[src/rtl/fir_mac_engine.sv]
// ---------------------------------------------------------------------------------------------
// fir_mac_engine
//
// Time-multiplexed FIR multiply-accumulate stage. On a sample strobe the parallel taps from the
// upstream shift register are snapshotted. The stage then accumulates tap[i]*coef[i] serially,
// one tap per clock. The sum is rounded (half toward +inf), arithmetically shifted by OUT_SHIFT
// and saturated to a DATA_WIDTH result. A programmable coefficient bank is written through a
// simple address/data port while the engine is idle.
//
// Ports:
//   clk        clock
//   rst        synchronous, active-high reset (clears coefficients too)
//   start      sample strobe; taps are valid in this cycle
//   taps       NUM_REGS x DATA_WIDTH parallel taps, index 0 = newest
//   coef_we    coefficient write enable (honoured only when idle and not starting)
//   coef_addr  coefficient index
//   coef_data  signed coefficient value
//   y          signed filter output, held until the next result
//   y_valid    one-cycle pulse when y updates
//   busy       high while a computation is in progress
//   overrun    sticky flag, set when a start arrives while busy (cleared by rst only)
// ---------------------------------------------------------------------------------------------
module fir_mac_engine #(
    parameter int unsigned DATA_WIDTH = 16,
    parameter int unsigned NUM_REGS   = 8,
    parameter int unsigned COEF_WIDTH = 16,
    parameter int unsigned ACC_WIDTH  = 40,
    parameter int unsigned OUT_SHIFT  = 0,
    localparam int unsigned IdxW      = (NUM_REGS > 1) ? $clog2(NUM_REGS) : 1
) (
    input  logic                                 clk,
    input  logic                                 rst,
    input  logic                                 start,
    input  logic [NUM_REGS-1:0][DATA_WIDTH-1:0]  taps,
    input  logic                                 coef_we,
    input  logic [IdxW-1:0]                      coef_addr,
    input  logic signed [COEF_WIDTH-1:0]         coef_data,
    output logic signed [DATA_WIDTH-1:0]         y,
    output logic                                 y_valid,
    output logic                                 busy,
    output logic                                 overrun
);

    localparam int unsigned ProdW = DATA_WIDTH + COEF_WIDTH;
    localparam int unsigned RndW  = ACC_WIDTH + 1;
    localparam int unsigned RndPos = (OUT_SHIFT > 0) ? OUT_SHIFT - 1 : 0;

    localparam logic [IdxW-1:0] LastIdx = IdxW'(NUM_REGS - 1);

    // Rounding is done one bit wider than the accumulator so the bias can never wrap.
    localparam logic signed [RndW-1:0] RndOne   = RndW'(1);
    localparam logic signed [RndW-1:0] RndConst = (OUT_SHIFT > 0) ? (RndOne <<< RndPos) : '0;
    localparam logic signed [RndW-1:0] YMax =
        {{(RndW - DATA_WIDTH + 1){1'b0}}, {(DATA_WIDTH - 1){1'b1}}};
    localparam logic signed [RndW-1:0] YMin =
        {{(RndW - DATA_WIDTH + 1){1'b1}}, {(DATA_WIDTH - 1){1'b0}}};

    typedef enum logic [1:0] {
        StIdle,
        StMac,
        StOut
    } state_e;

    state_e                         state_q, state_d;
    logic signed [DATA_WIDTH-1:0]   snap_q [NUM_REGS];
    logic signed [DATA_WIDTH-1:0]   snap_d [NUM_REGS];
    logic signed [COEF_WIDTH-1:0]   coef_q [NUM_REGS];
    logic signed [COEF_WIDTH-1:0]   coef_d [NUM_REGS];
    logic signed [ACC_WIDTH-1:0]    acc_q, acc_d;
    logic [IdxW-1:0]                idx_q, idx_d;
    logic signed [DATA_WIDTH-1:0]   y_q, y_d;
    logic                           y_valid_q, y_valid_d;
    logic                           overrun_q, overrun_d;

    // Datapath: one full-precision product per MAC cycle, sign-extended into the accumulator.
    logic signed [DATA_WIDTH-1:0]   snap_sel;
    logic signed [COEF_WIDTH-1:0]   coef_sel;
    logic signed [ProdW-1:0]        prod;
    logic signed [ACC_WIDTH-1:0]    prod_ext;
    logic signed [RndW-1:0]         rnd;
    logic signed [RndW-1:0]         shifted;
    logic signed [DATA_WIDTH-1:0]   y_sat;
    logic                           addr_ok;

    always_comb begin
        snap_sel = snap_q[idx_q];
        coef_sel = coef_q[idx_q];
        prod     = snap_sel * coef_sel;
        prod_ext = {{(ACC_WIDTH - ProdW){prod[ProdW-1]}}, prod};
    end

    always_comb begin
        rnd     = {acc_q[ACC_WIDTH-1], acc_q} + RndConst;
        shifted = rnd >>> OUT_SHIFT;
        if (shifted > YMax) begin
            y_sat = YMax[DATA_WIDTH-1:0];
        end else if (shifted < YMin) begin
            y_sat = YMin[DATA_WIDTH-1:0];
        end else begin
            y_sat = shifted[DATA_WIDTH-1:0];
        end
    end

    // Needed only when NUM_REGS is not a power of two.
    assign addr_ok = (32'(coef_addr) < NUM_REGS);

    always_comb begin
        state_d   = state_q;
        snap_d    = snap_q;
        coef_d    = coef_q;
        acc_d     = acc_q;
        idx_d     = idx_q;
        y_d       = y_q;
        y_valid_d = 1'b0;
        overrun_d = overrun_q;

        unique case (state_q)
            StIdle: begin
                if (start) begin
                    // A write coinciding with an accepted start is dropped.
                    for (int i = 0; i < int'(NUM_REGS); i++) begin
                        snap_d[i] = taps[i];
                    end
                    acc_d   = '0;
                    idx_d   = '0;
                    state_d = StMac;
                end else if (coef_we && addr_ok) begin
                    coef_d[coef_addr] = coef_data;
                end
            end
            StMac: begin
                acc_d = acc_q + prod_ext;
                if (idx_q == LastIdx) begin
                    idx_d   = '0;
                    state_d = StOut;
                end else begin
                    idx_d = idx_q + IdxW'(1);
                end
                if (start) begin
                    overrun_d = 1'b1;
                end
            end
            StOut: begin
                y_d       = y_sat;
                y_valid_d = 1'b1;
                state_d   = StIdle;
                if (start) begin
                    overrun_d = 1'b1;
                end
            end
            default: begin
                state_d = StIdle;
            end
        endcase
    end

    always_ff @(posedge clk) begin
        if (rst) begin
            state_q   <= StIdle;
            acc_q     <= '0;
            idx_q     <= '0;
            y_q       <= '0;
            y_valid_q <= 1'b0;
            overrun_q <= 1'b0;
            for (int i = 0; i < int'(NUM_REGS); i++) begin
                snap_q[i] <= '0;
                coef_q[i] <= '0;
            end
        end else begin
            state_q   <= state_d;
            acc_q     <= acc_d;
            idx_q     <= idx_d;
            y_q       <= y_d;
            y_valid_q <= y_valid_d;
            overrun_q <= overrun_d;
            for (int i = 0; i < int'(NUM_REGS); i++) begin
                snap_q[i] <= snap_d[i];
                coef_q[i] <= coef_d[i];
            end
        end
    end

    assign y       = y_q;
    assign y_valid = y_valid_q;
    assign busy    = (state_q != StIdle);
    assign overrun = overrun_q;

endmodule

[config.mk]
export PLATFORM = asap7
export DESIGN_NAME = fir_mac_engine
export DESIGN_NICKNAME = d
export VERILOG_FILES = /design/src/rtl/fir_mac_engine.sv
export SDC_FILE = /design/constraint.sdc
export NUM_CORES = 1
export LEC_CHECK = 0
export CAP_MARGIN = 20
export CORE_AREA = 1.5 1.5 27.3 27.5
export CORNER = TC
export CTS_BUF_LIST = BUFx16f_ASAP7_75t_R
export DETAILED_ROUTE_END_ITERATION = 10
export DIE_AREA = 0 0 28.8 29
export DONT_BUFFER_PORTS = 1
export PLACE_DENSITY = 0.82
export SETUP_SLACK_MARGIN = 15.0
export SLEW_MARGIN = 0
export SYNTH_ARGS = -nofsm -noshare
export SYNTH_HDL_FRONTEND = slang
export SYNTH_SLANG_ARGS = --single-unit
export TNS_END_PERCENT = 50
[constraint.sdc]
# times in ps, capacitances in fF
create_clock -name clk -period 1300 [get_ports clk]
set_clock_uncertainty 10 [all_clocks]
set_input_delay 0 -clock clk [delete_from_list [all_inputs] [get_ports clk]]
set_output_delay 0 -clock clk [all_outputs]
set_load 0.5 [all_outputs]
# Yosys cells after proc, flatten, opt, wreduce, memory -nomap -nowiden
# Index checks and enable logic that the tools add are counted.
[op_classes]
reduce_logical = 10
n_lt_le_gt_ge = 5
eq_ne = 5
n_addsub = 2
n_div = 0
n_bitwise = 3
n_shift = 0
mux = 20
mul = 1
[op_table]
columns = ["op", "count"]
rows = [
  ["bitwise mux 128 bit", 1],
  ["2-to-1 mux 16 bit", 7],
  ["binary-select mux 16 bit (select 3 bit)", 2],
  ["one-hot mux 40 bit (2 select lines)", 1],
  ["demux 16 bit (select 3 bit)", 1],
  ["adder 40 x 32 -> 40 bit", 1],
  ["greater-than comparator 40 x 16 -> 1 bit, second input constant", 1],
  ["less-than comparator 40 x 16 -> 1 bit, second input constant", 1],
  ["2-to-1 mux 40 bit", 1],
  ["multiplier 16 x 16 -> 32 bit", 1],
  ["greater-or-equal comparator 4 bit, second input constant", 2],
  ["inverter 3 -> 4 bit", 2],
  ["AND reduction 2 bit", 4],
  ["2-to-1 mux 3 bit", 2],
  ["one-hot mux 3 bit (2 select lines)", 1],
  ["less-than comparator 4 x 1 -> 1 bit, second input constant", 1],
  ["2-to-1 mux 2 bit", 2],
  ["inequality test 2 bit, second input constant", 2],
  ["one-hot mux 2 bit (2 select lines)", 1],
  ["nonzero test 2 bit", 2],
  ["adder 3 x 1 -> 3 bit, second input constant", 1],
  ["== test 3 bit, second input constant", 1],
  ["AND reduction 3 bit", 1],
  ["== test 2 x 1 -> 1 bit, second input constant", 1],
  ["other kinds (6)", 6],
]
[word_totals]
input_bits = 151
register_bits = 319
out_inout_bits = 19
latchBits = 0
word_cells = 68
mem_bits_ro = 0
memories = 0
ram_bits = 0

# Logic depth before layout (Yosys ltp)
# Gate-level depths: netlist of the first run.
[depth]
depth_word = 7
ltp_mapped = 35

# Worst setup path after synthesis of the first run
# Ideal clock, no wire load.
[synth_path]
path_type = "reg2reg"
from = "register idx_q[0]"
to = "register acc_q[38]"
arrival_ps = 1263.1
path_slack_ps = 20.5
synth_period_minus_slack_ps = 1279.5
stages_incl_launch_ff = 35
n_path_buf = 8
required_ps = 1283.7
setup_time_ps = 6.3
cell_sequence = "DFFHQNx1 -> BUFx2 -> BUFx2 -> BUFx2 -> BUFx2 -> BUFx2 -> BUFx2 -> BUFx2 -> NAND2x1 -> OA211x2 -> OR3x1 -> OA21x2 -> BUFx2 -> NAND2x1 -> FAx1 -> FAx1 -> INVx1 -> FAx1 -> INVx1 -> FAx1 -> INVx1 -> FAx1 -> INVx1 -> FAx1 -> XOR2x2 -> AND2x2 -> AND4x1 -> AOI221x1 -> OA31x2 -> OR3x1 -> OA211x2 -> OR5x1 -> OA211x2 -> XNOR2x1 -> AO32x1"
[synth_via]
elab_chain_len = 7
[synth_lines]
columns = ["element", "line", "rtl"]
rows = [
  ["start: declaration", "70", "logic [IdxW-1:0] idx_q, idx_d;"],
  ["start signal: assignment", "172", "idx_q <= idx_d;"],
  ["inverter 3 -> 4 bit (implied by the code) (*)", "86, 87", ""],
  ["binary-select mux 16 bit (select 3 bit), on equally long branches", "86, 87", ""],
  ["2-to-1 mux 16 bit, on equally long branches (2 in a row)", "86, 87", ""],
  ["multiplier 16 x 16 -> 32 bit (*)", "88", "prod = snap_sel * coef_sel;"],
  ["adder 40 x 32 -> 40 bit (*)", "132", "acc_d = acc_q + prod_ext;"],
  ["one-hot mux 40 bit (2 select lines) (*)", "117", "unique case (state_q)"],
  ["end signal: assignment", "160", "acc_q <= '0;"],
  ["end signal: assignment", "171", "acc_q <= acc_d;"],
  ["end: declaration", "69", "logic signed [ACC_WIDTH-1:0] acc_q, acc_d;"],
]
# Every way passes the cells marked *; elsewhere a longest branch is shown, timed or not. The select of a mux whose other input is x is not followed.
# A chain may end at the register's enable or synchronous reset.

# Worst setup path after layout of the first run
# Same ends and word-level chain as after synthesis.

==> results of run 1 <==
-- metrics by stage --
step                      hold slack, ps  util, %  instance area (µm²)  instances
after floorplan                    9.402        -                389.6       3258
after global placement            0.5046    58.17                384.3       3320
after detailed placement           1.465    58.17                384.3       3320
after CTS                         -39.41    66.74                441.0       4026
after global routing             -0.9727    67.54                446.2       4097
final                             -1.712    67.54                446.2       4097
-- synthesized netlist by cell type (2+ instances only) --
cell,count
INVx1,603
NAND2x1,437
OA211x2,349
DFFHQNx1,319
FAx1,295
AND2x2,243
BUFx2,197
XNOR2x2,111
NOR2x1,89
AO21x1,78
OA21x2,72
XOR2x2,68
OR2x2,66
MAJx2,55
OR3x1,48
AND3x1,44
AOI21x1,34
OAI21x1,32
OAI22x1,24
AO32x1,21
AND4x1,11
OR4x1,11
AO221x1,6
OA31x2,5
AOI221x1,4
OR5x1,4
AND5x1,3
BUFx3,3
BUFx6f,3
NAND3x1,3
AO211x2,2
AO22x1,2
AO33x2,2
AOI211x1,2
NOR3x1,2
OA22x2,2
XNOR2x1,2
-- area by class of cell --
class,instances,area [µm²],area share [%]
multi-input cells,2130,254.9,57.13
flip-flops and latches,319,93.08,20.86
clock buffers,20,6.415,1.438
well taps,238,6.940,1.555
repair buffers,772,57.12,12.80
clock inverters,13,1.196,0.2679
inverters,605,26.56,5.953
-- worst max-delay path by stage --
stage	start	to	slack, ps	cells after the start
floorplan	idx_q[0]$_SDFFE_PP0P_	acc_q[38]$_SDFFE_PP0P_	21	34
global placement	idx_q[0]$_SDFFE_PP0P_	acc_q[39]$_SDFFE_PP0P_	68	22
detailed placement	idx_q[0]$_SDFFE_PP0P_	acc_q[39]$_SDFFE_PP0P_	43	22
CTS	idx_q[0]$_SDFFE_PP0P_	acc_q[38]$_SDFFE_PP0P_	45	22
global route	idx_q[0]$_SDFFE_PP0P_	acc_q[38]$_SDFFE_PP0P_	3	25
finish	idx_q[0]$_SDFFE_PP0P_	acc_q[38]$_SDFFE_PP0P_	52	25
-- critical path, delay by kind of cell, from the launching register on --
kind	cells	cell delay (ps)
AOI/OAI and AO/OA	7	296
DFF	1	74
buffers and inverters	4	93
xor gates and xnor gates	2	70
adders and majority gates	7	440
and+or+nand+nor	5	210
-- per-layer routing --
layer	vias up	global-route usage [%]
M7	-	0.4849
M4	712	3.503
M3	3640	33.24
M5	24	5.387
M2	17330	29.13
M6	18	0.01461
M1	10880	-
-- power breakdown --
part | switching [mW] | internal, mW | total (mW)
Combinational | 0.561 | 0.487 | 1.05
Clock | 0.116 | 0.110 | 0.227
Sequential | 0.0237 | 0.323 | 0.347
-- timing repair --
action	in CTS	in global routing
resized for setup	0	1
hold buffers	673	69
endpoints found under the setup margin	0	5
setup buffers	0	2
endpoints found under the hold margin	296	25
-- cell families after synthesis --
| kind of cell | synth area share, % |
|---|---|
| AO/OA/AOI/OAI | 18.81 |
| XOR/XNOR | 7.459 |
| adder cells (fa/ha/maj) | 17.31 |
| buffers and inverters | 10.70 |
| flip-flops | 23.88 |
| AND/OR/NAND/NOR | 21.84 |
-- sequential cells by signal, indices dropped and copies added, names as in the netlist --
name / flops
coef_q: 128
snap_q: 128
y_valid: 1
idx_q: 3
overrun: 1
y: 16
acc_q: 40
state_q: 2
==> PnR_summary.wiki, run 1 <==
{| class="wikitable"
! Metric !! Value
|-
| Vias || ~33k
|-
| Leak pwr || a little over 400 nW
|-
| TritonCTS buffer count || 19
|-
| Vias per std cell || roughly 8.0
|-
| Depth of the most critical reg-to-reg path || 25
|-
| CP dominant cell by count || FAx1
|-
| Final layout net count || approximately 4.3k
|-
| Hold path cells || 5
|-
| Synthesis-to-layout area growth || 14.55%
|-
| Overall die height || 29 µm
|-
| GRT Resource Usage Total || around 15%
|-
| Max-Cap Viols || 0
|-
| Pre-CTS setup slack || between 40 and 50 ps
|-
| Violations in the final reports || negative hold slack, max-slew violations
|-
| Synth top area cells || DFFHQNx1, FAx1, OA211x2
|-
| Routed length on M4 || 1569 µm
|-
| Number of buffers on the longest clock path || 3
|-
| CP max stage delay || roughly 120 ps
|-
| Critical path capture point type || flip-flop
|-
| Share of the clock period used by the worst path || between 90 and 100%
|-
| Reg clk slew, reported paths || 20 ps
|-
| Asr flop ratio synth || 0%
|-
| Clock latency on the worst-skew pair || between 80 and 90 ps
|-
| Quantity of I/O buffers inserted on ports || 0
|-
| Pin count of the biggest net entering global routing || around 180
|-
| Tot Pwr || 1.622 mW
|-
| Post-synthesis area per instance || around 0.12 µm²
|-
| Setup repair after global routing missed its margin || false
|-
| Die extent in x || just under 30 µm
|-
| Drt drc || 0
|-
| Worst R2R Start || idx_q[0]$_SDFFE_PP0P_
|-
| Setup slack on the worst flop-to-flop path || slightly above 50 ps
|-
| IO Count || 170
|-
| Warnings, synthesis || 1
|-
| CTS root buf || BUFx16f
|-
| Uppermost metal layer occupied by signal nets || M7
|-
| Count of endpoints failing setup in the final report || 0
|-
| Unique masters post-synth || 43
|-
| CORE AREA || between 600 and 700 µm²
|-
| Final max-slew violation count || between 100 and 150
|-
| Data arrival time of the worst path || about 1300 ps
|-
| Number of H-tree levels || 1
|-
| Final worst path period need || ~1200 ps
|-
| Sequential share of the synthesized area || 23.88%
|-
| First-pass GRT wire length || 15990 µm
|-
| Hold violation count in the final report || 2
|-
| Maximum resistive drop on vdd || between 2 and 2.5 mV
|-
| Final hold slack || -1.712 ps
|-
| Pwr Density || roughly 3600 nW/µm²
|-
| Relative slew margins || -61.09%
|-
| Router iterations before antenna repair || 5
|-
| Class of the tightest hold or removal check || in -> reg
|-
| Area of the die || ~840 µm²
|-
| GR Overflow Total || 0
|-
| Remaining number of nets flagged by the antenna check after routing || 0
|-
| Data required time of the critical path || 1361 ps
|-
| Cell with the largest stage delay on the worst path || FAx1
|-
| Status || finished with violations
|-
| Clock sink total || approximately 320
|-
| Length of routed wiring on M2 || 2850 µm
|-
| Routed wire length on M3 || around 5900 µm
|-
| Share of layout cells above drive strength 1 || between 40% and 50%
|-
| Initial detailed-routing violation count || approximately 1000
|-
| Largest area contributor in the netlist || DFFHQNx1
|-
| Setup slack after layout || 51.98 ps
|-
| Number of standard cells after synthesis || roughly 3.3k
|-
| Filler cells || 2491
|-
| Post-route setup TNS || 0 ps
|-
| Routed Wire Length || around 11000 µm
|-
| Most common cell after layout, fill and taps aside || BUFx2
|-
| Effective utilization at floorplan || around 60%
|-
| Final antenna diode count || 0
|-
| Via count of the first global-routing pass || about 30k
|-
| Number of standard-cell rows in the floorplan || 95
|-
| Post-synthesis register bit count || 319
|-
| Critical path start-end classification || reg -> reg
|-
| Syn Std Cell Area || ~390 µm²
|-
| Final routed wire length divided by cell count || between 2 and 3 µm
|-
| Most frequent cells in the layout || BUFx2, INVx1, NAND2x1, OA211x2, DFFHQNx1
|-
| Final GP Congestion || 0.5947
|-
| Achievable clock frequency || about 0.80 GHz
|-
| Number of nets produced by synthesis || 3704
|-
| Worst-case hold path end point || snap_q[65]$_SDFFE_PP0P_
|-
| Highest fanout seen on the critical path || between 100 and 150
|-
| TritonCTS clock tree || done
|-
| HPWL after DPL || ~6000 µm
|-
| Actual slew at the worst max-slew pin || just over 500 ps
|-
| Fraction of synthesized cell area taken by the top area cell type || 23.88%
|-
| RR Endpoint || acc_q[38]$_SDFFE_PP0P_
|-
| Primary FF master, synth || DFFHQNx1
|-
| Setup crit start kind || flip-flop
|-
| Hold_sp || taps[49]
|}
No activity file was read; power rests on OpenSTA's default activity.
==> inputs of run 2 (changes only) <==
PLACE_DENSITY = 0.8   (was 0.82)
==> PnR_summary.wiki, run 2 (synthesis results as in run 1) <==
{| class="wikitable"
! Metric !! Value
|-
| Vias || 32.69k (+0.26%)
|-
| Filler cells || 2549 (+2.3%)
|-
| Worst-case hold path end point || snap_q[56]$_SDFFE_PP0P_
|-
| Max-Cap Viols || 0 (unchanged)
|-
| Effective utilization at floorplan || 58.96% (unchanged)
|-
| Die extent in x || 28.80 µm (unchanged)
|-
| Final GP Congestion || 0.6032 (+1.4%)
|-
| Area of the die || 835.2 µm² (unchanged)
|-
| Router iterations before antenna repair || 6 (+1)
|-
| Status || finished clean
|-
| Hold path cells || 5 (unchanged)
|-
| Most frequent cells in the layout || BUFx2, INVx1, NAND2x1, OA211x2, DFFHQNx1
|-
| Final max-slew violation count || 0 (-100%)
|-
| Area of the multi-input gates || 254.9 µm² (about the same)
|-
| Final worst path period need || 1240 ps (-8.237 ps)
|-
| Critical path capture point type || flip-flop
|-
| Area taken by flip-flops and latches || 93.08 µm² (unchanged)
|-
| TritonCTS buffer count || 19 (unchanged)
|-
| Overall die height || 29 µm (unchanged)
|-
| Class of the tightest hold or removal check || in -> reg
|-
| Pwr Density || 3639 nW/µm² (+0.11%)
|-
| Highest fanout seen on the critical path || 28 (-80%)
|-
| Number of H-tree levels || 1 (unchanged)
|-
| CORE AREA || 660.7 µm² (unchanged)
|-
| Leak pwr || 417.7 nW (+0.57%)
|-
| Relative slew margins || 12.51% (+74 points)
|-
| Achievable clock frequency || 0.8066 GHz (+0.66%)
|-
| Number of standard-cell rows in the floorplan || 95 (unchanged)
|-
| Synthesis-to-layout area growth || 14.87%
|-
| Setup crit start kind || flip-flop
|-
| Most common cell after layout, fill and taps aside || BUFx2
|-
| HPWL after DPL || 6097 µm (+1.9%)
|-
| Clock sink total || 319 (unchanged)
|-
| IO Count || 170 (unchanged)
|-
| Maximum resistive drop on vdd || 3.036 mV (+30%)
|-
| Hold violation count in the final report || 0 (-2)
|-
| Count of endpoints failing setup in the final report || 0 (unchanged)
|-
| CTS root buf || BUFx16f
|-
| Setup slack after layout || 60.22 ps (+8.237 ps)
|-
| Quantity of I/O buffers inserted on ports || 0 (unchanged)
|-
| Depth of the most critical reg-to-reg path || 26 (+4.0%)
|-
| Hold_sp || taps[72]
|-
| Post-route setup TNS || 0 ps (unchanged)
|-
| Worst R2R Start || idx_q[0]$_SDFFE_PP0P_
|-
| Reg clk slew, reported paths || 19 ps (about the same)
|-
| Tot Pwr || 1.629 mW (+0.40%)
|-
| First-pass GRT wire length || 16080 µm (+0.56%)
|-
| Remaining number of nets flagged by the antenna check after routing || 0 (unchanged)
|-
| Pin count of the biggest net entering global routing || 198 (+13%)
|-
| Final layout net count || 4299 (+0.14%)
|-
| Setup repair after global routing missed its margin || false
|-
| Share of layout cells above drive strength 1 || 46.39% (+0.057 points)
|-
| GRT Resource Usage Total || 14.85% (+0.061 points)
|-
| Initial detailed-routing violation count || 1016 (+2.8%)
|-
| Share of the clock period used by the worst path || 95.37% (-0.63 points)
|-
| Pre-CTS setup slack || 52.46 ps (+9.591 ps)
|-
| Via count of the first global-routing pass || 30.10k (+0.68%)
|-
| Setup slack on the worst flop-to-flop path || 60 ps (+8 ps)
|-
| Util after Layout || 67.73% (+0.19 points)
|-
| Number of buffers on the longest clock path || 3 (unchanged)
|-
| Clock latency on the worst-skew pair || 78 ps (-5 ps)
|-
| Routed Wire Length || 11190 µm (+0.15%)
|-
| Largest regs || coef_q: 128 flops, snap_q: 128 flops, acc_q: 40 flops
|-
| Actual slew at the worst max-slew pin || 280.0 ps (-235.5 ps)
|-
| TritonCTS clock tree || done
|-
| Data required time of the critical path || 1359 ps (-2 ps)
|-
| Drt drc || 0 (unchanged)
|-
| Final antenna diode count || 0 (unchanged)
|-
| Critical path start-end classification || reg -> reg
|-
| Data arrival time of the worst path || 1299 ps (-11 ps)
|-
| RR Endpoint || acc_q[38]$_SDFFE_PP0P_
|-
| Vias per std cell || 7.967 (+0.11%)
|-
| Final routed wire length divided by cell count || 2.726 µm (about the same)
|-
| GR Overflow Total || 0 (unchanged)
|}
-- run 2: layout make-up --
cell class | count | area share, %
clock inverters | 11 | 0.2215
multi-input cells | 2130 | 56.95
well taps | 238 | 1.551
repair buffers | 778 | 12.96
flip-flops and latches | 319 | 20.80
inverters | 605 | 5.936
clock buffers | 22 | 1.577
-- run 2: metal layers --
metal	wire length (µm)	part of all wire, %	track usage, %	vias up
M7	29	0.26	0	-
M5	753	6.7	5.631	16
M2	2953	26	29.46	17490
M1	-	-	-	10900
M3	5816	52	32.96	3643
M4	1629	15	3.966	631
M6	4	0.036	0	12
-- run 2: report_power, final --
| group | internal, mW | switching (mW) |
|---|---|---|
| logic | 0.487 | 0.558 |
| clock network | 0.120 | 0.116 |
| registers | 0.323 | 0.0241 |
| total | 0.930 | 0.698 |
-- run 2: stage by stage --
step | hold WS (ps) | instances | cell area, µm²
floorplan | 9.402 | 3258 | 389.6
global placement | 0.5786 | 3325 | 384.7
detailed placement | 0.8608 | 3325 | 384.7
CTS | -38.90 | 4032 | 441.9
global route | 0.03482 | 4103 | 447.5
finish | 0.3712 | 4103 | 447.5
-- run 2: what timing repair did --
action,CTS,global route
resized for setup,0,0
endpoints found under the setup margin,0,2
setup buffers,0,3
endpoints found under the hold margin,311,25
hold buffers,674,67
-- run 2: how the worst max path moves through the flow --
stage	slack, ps	endpoint	cells past startpoint	startpoint
2_1_floorplan	21	acc_q[38]$_SDFFE_PP0P_	34	idx_q[0]$_SDFFE_PP0P_
3_3_place_gp	76	acc_q[39]$_SDFFE_PP0P_	22	idx_q[2]$_SDFFE_PP0P_
3_5_place_dp	52	acc_q[39]$_SDFFE_PP0P_	22	idx_q[2]$_SDFFE_PP0P_
4_1_cts	50	acc_q[39]$_SDFFE_PP0P_	22	idx_q[2]$_SDFFE_PP0P_
5_1_grt	30	acc_q[38]$_SDFFE_PP0P_	27	idx_q[0]$_SDFFE_PP0P_
6_report	60	acc_q[38]$_SDFFE_PP0P_	26	idx_q[0]$_SDFFE_PP0P_
-- run 2: worst max-delay path: stages, from the launching register on --
cell and delay [ps]:
DFFHQNx3 76, INVx2 46, BUFx3 57, OA211x2 62
AO21x1 28, OA21x2 49, NAND2x1 39, FAx1 68
FAx1 52, INVx1 19, FAx1 70, XOR2x2 49
FAx1 40, INVx1 20, FAx1 120, MAJx2 59
MAJx2 28, INVx1 10, AND3x1 31, AOI221x1 22
OA31x2 34, OR3x1 30, OA211x2 42, OR5x1 47
OA211x2 39, XNOR2x1 21, AO32x1 30
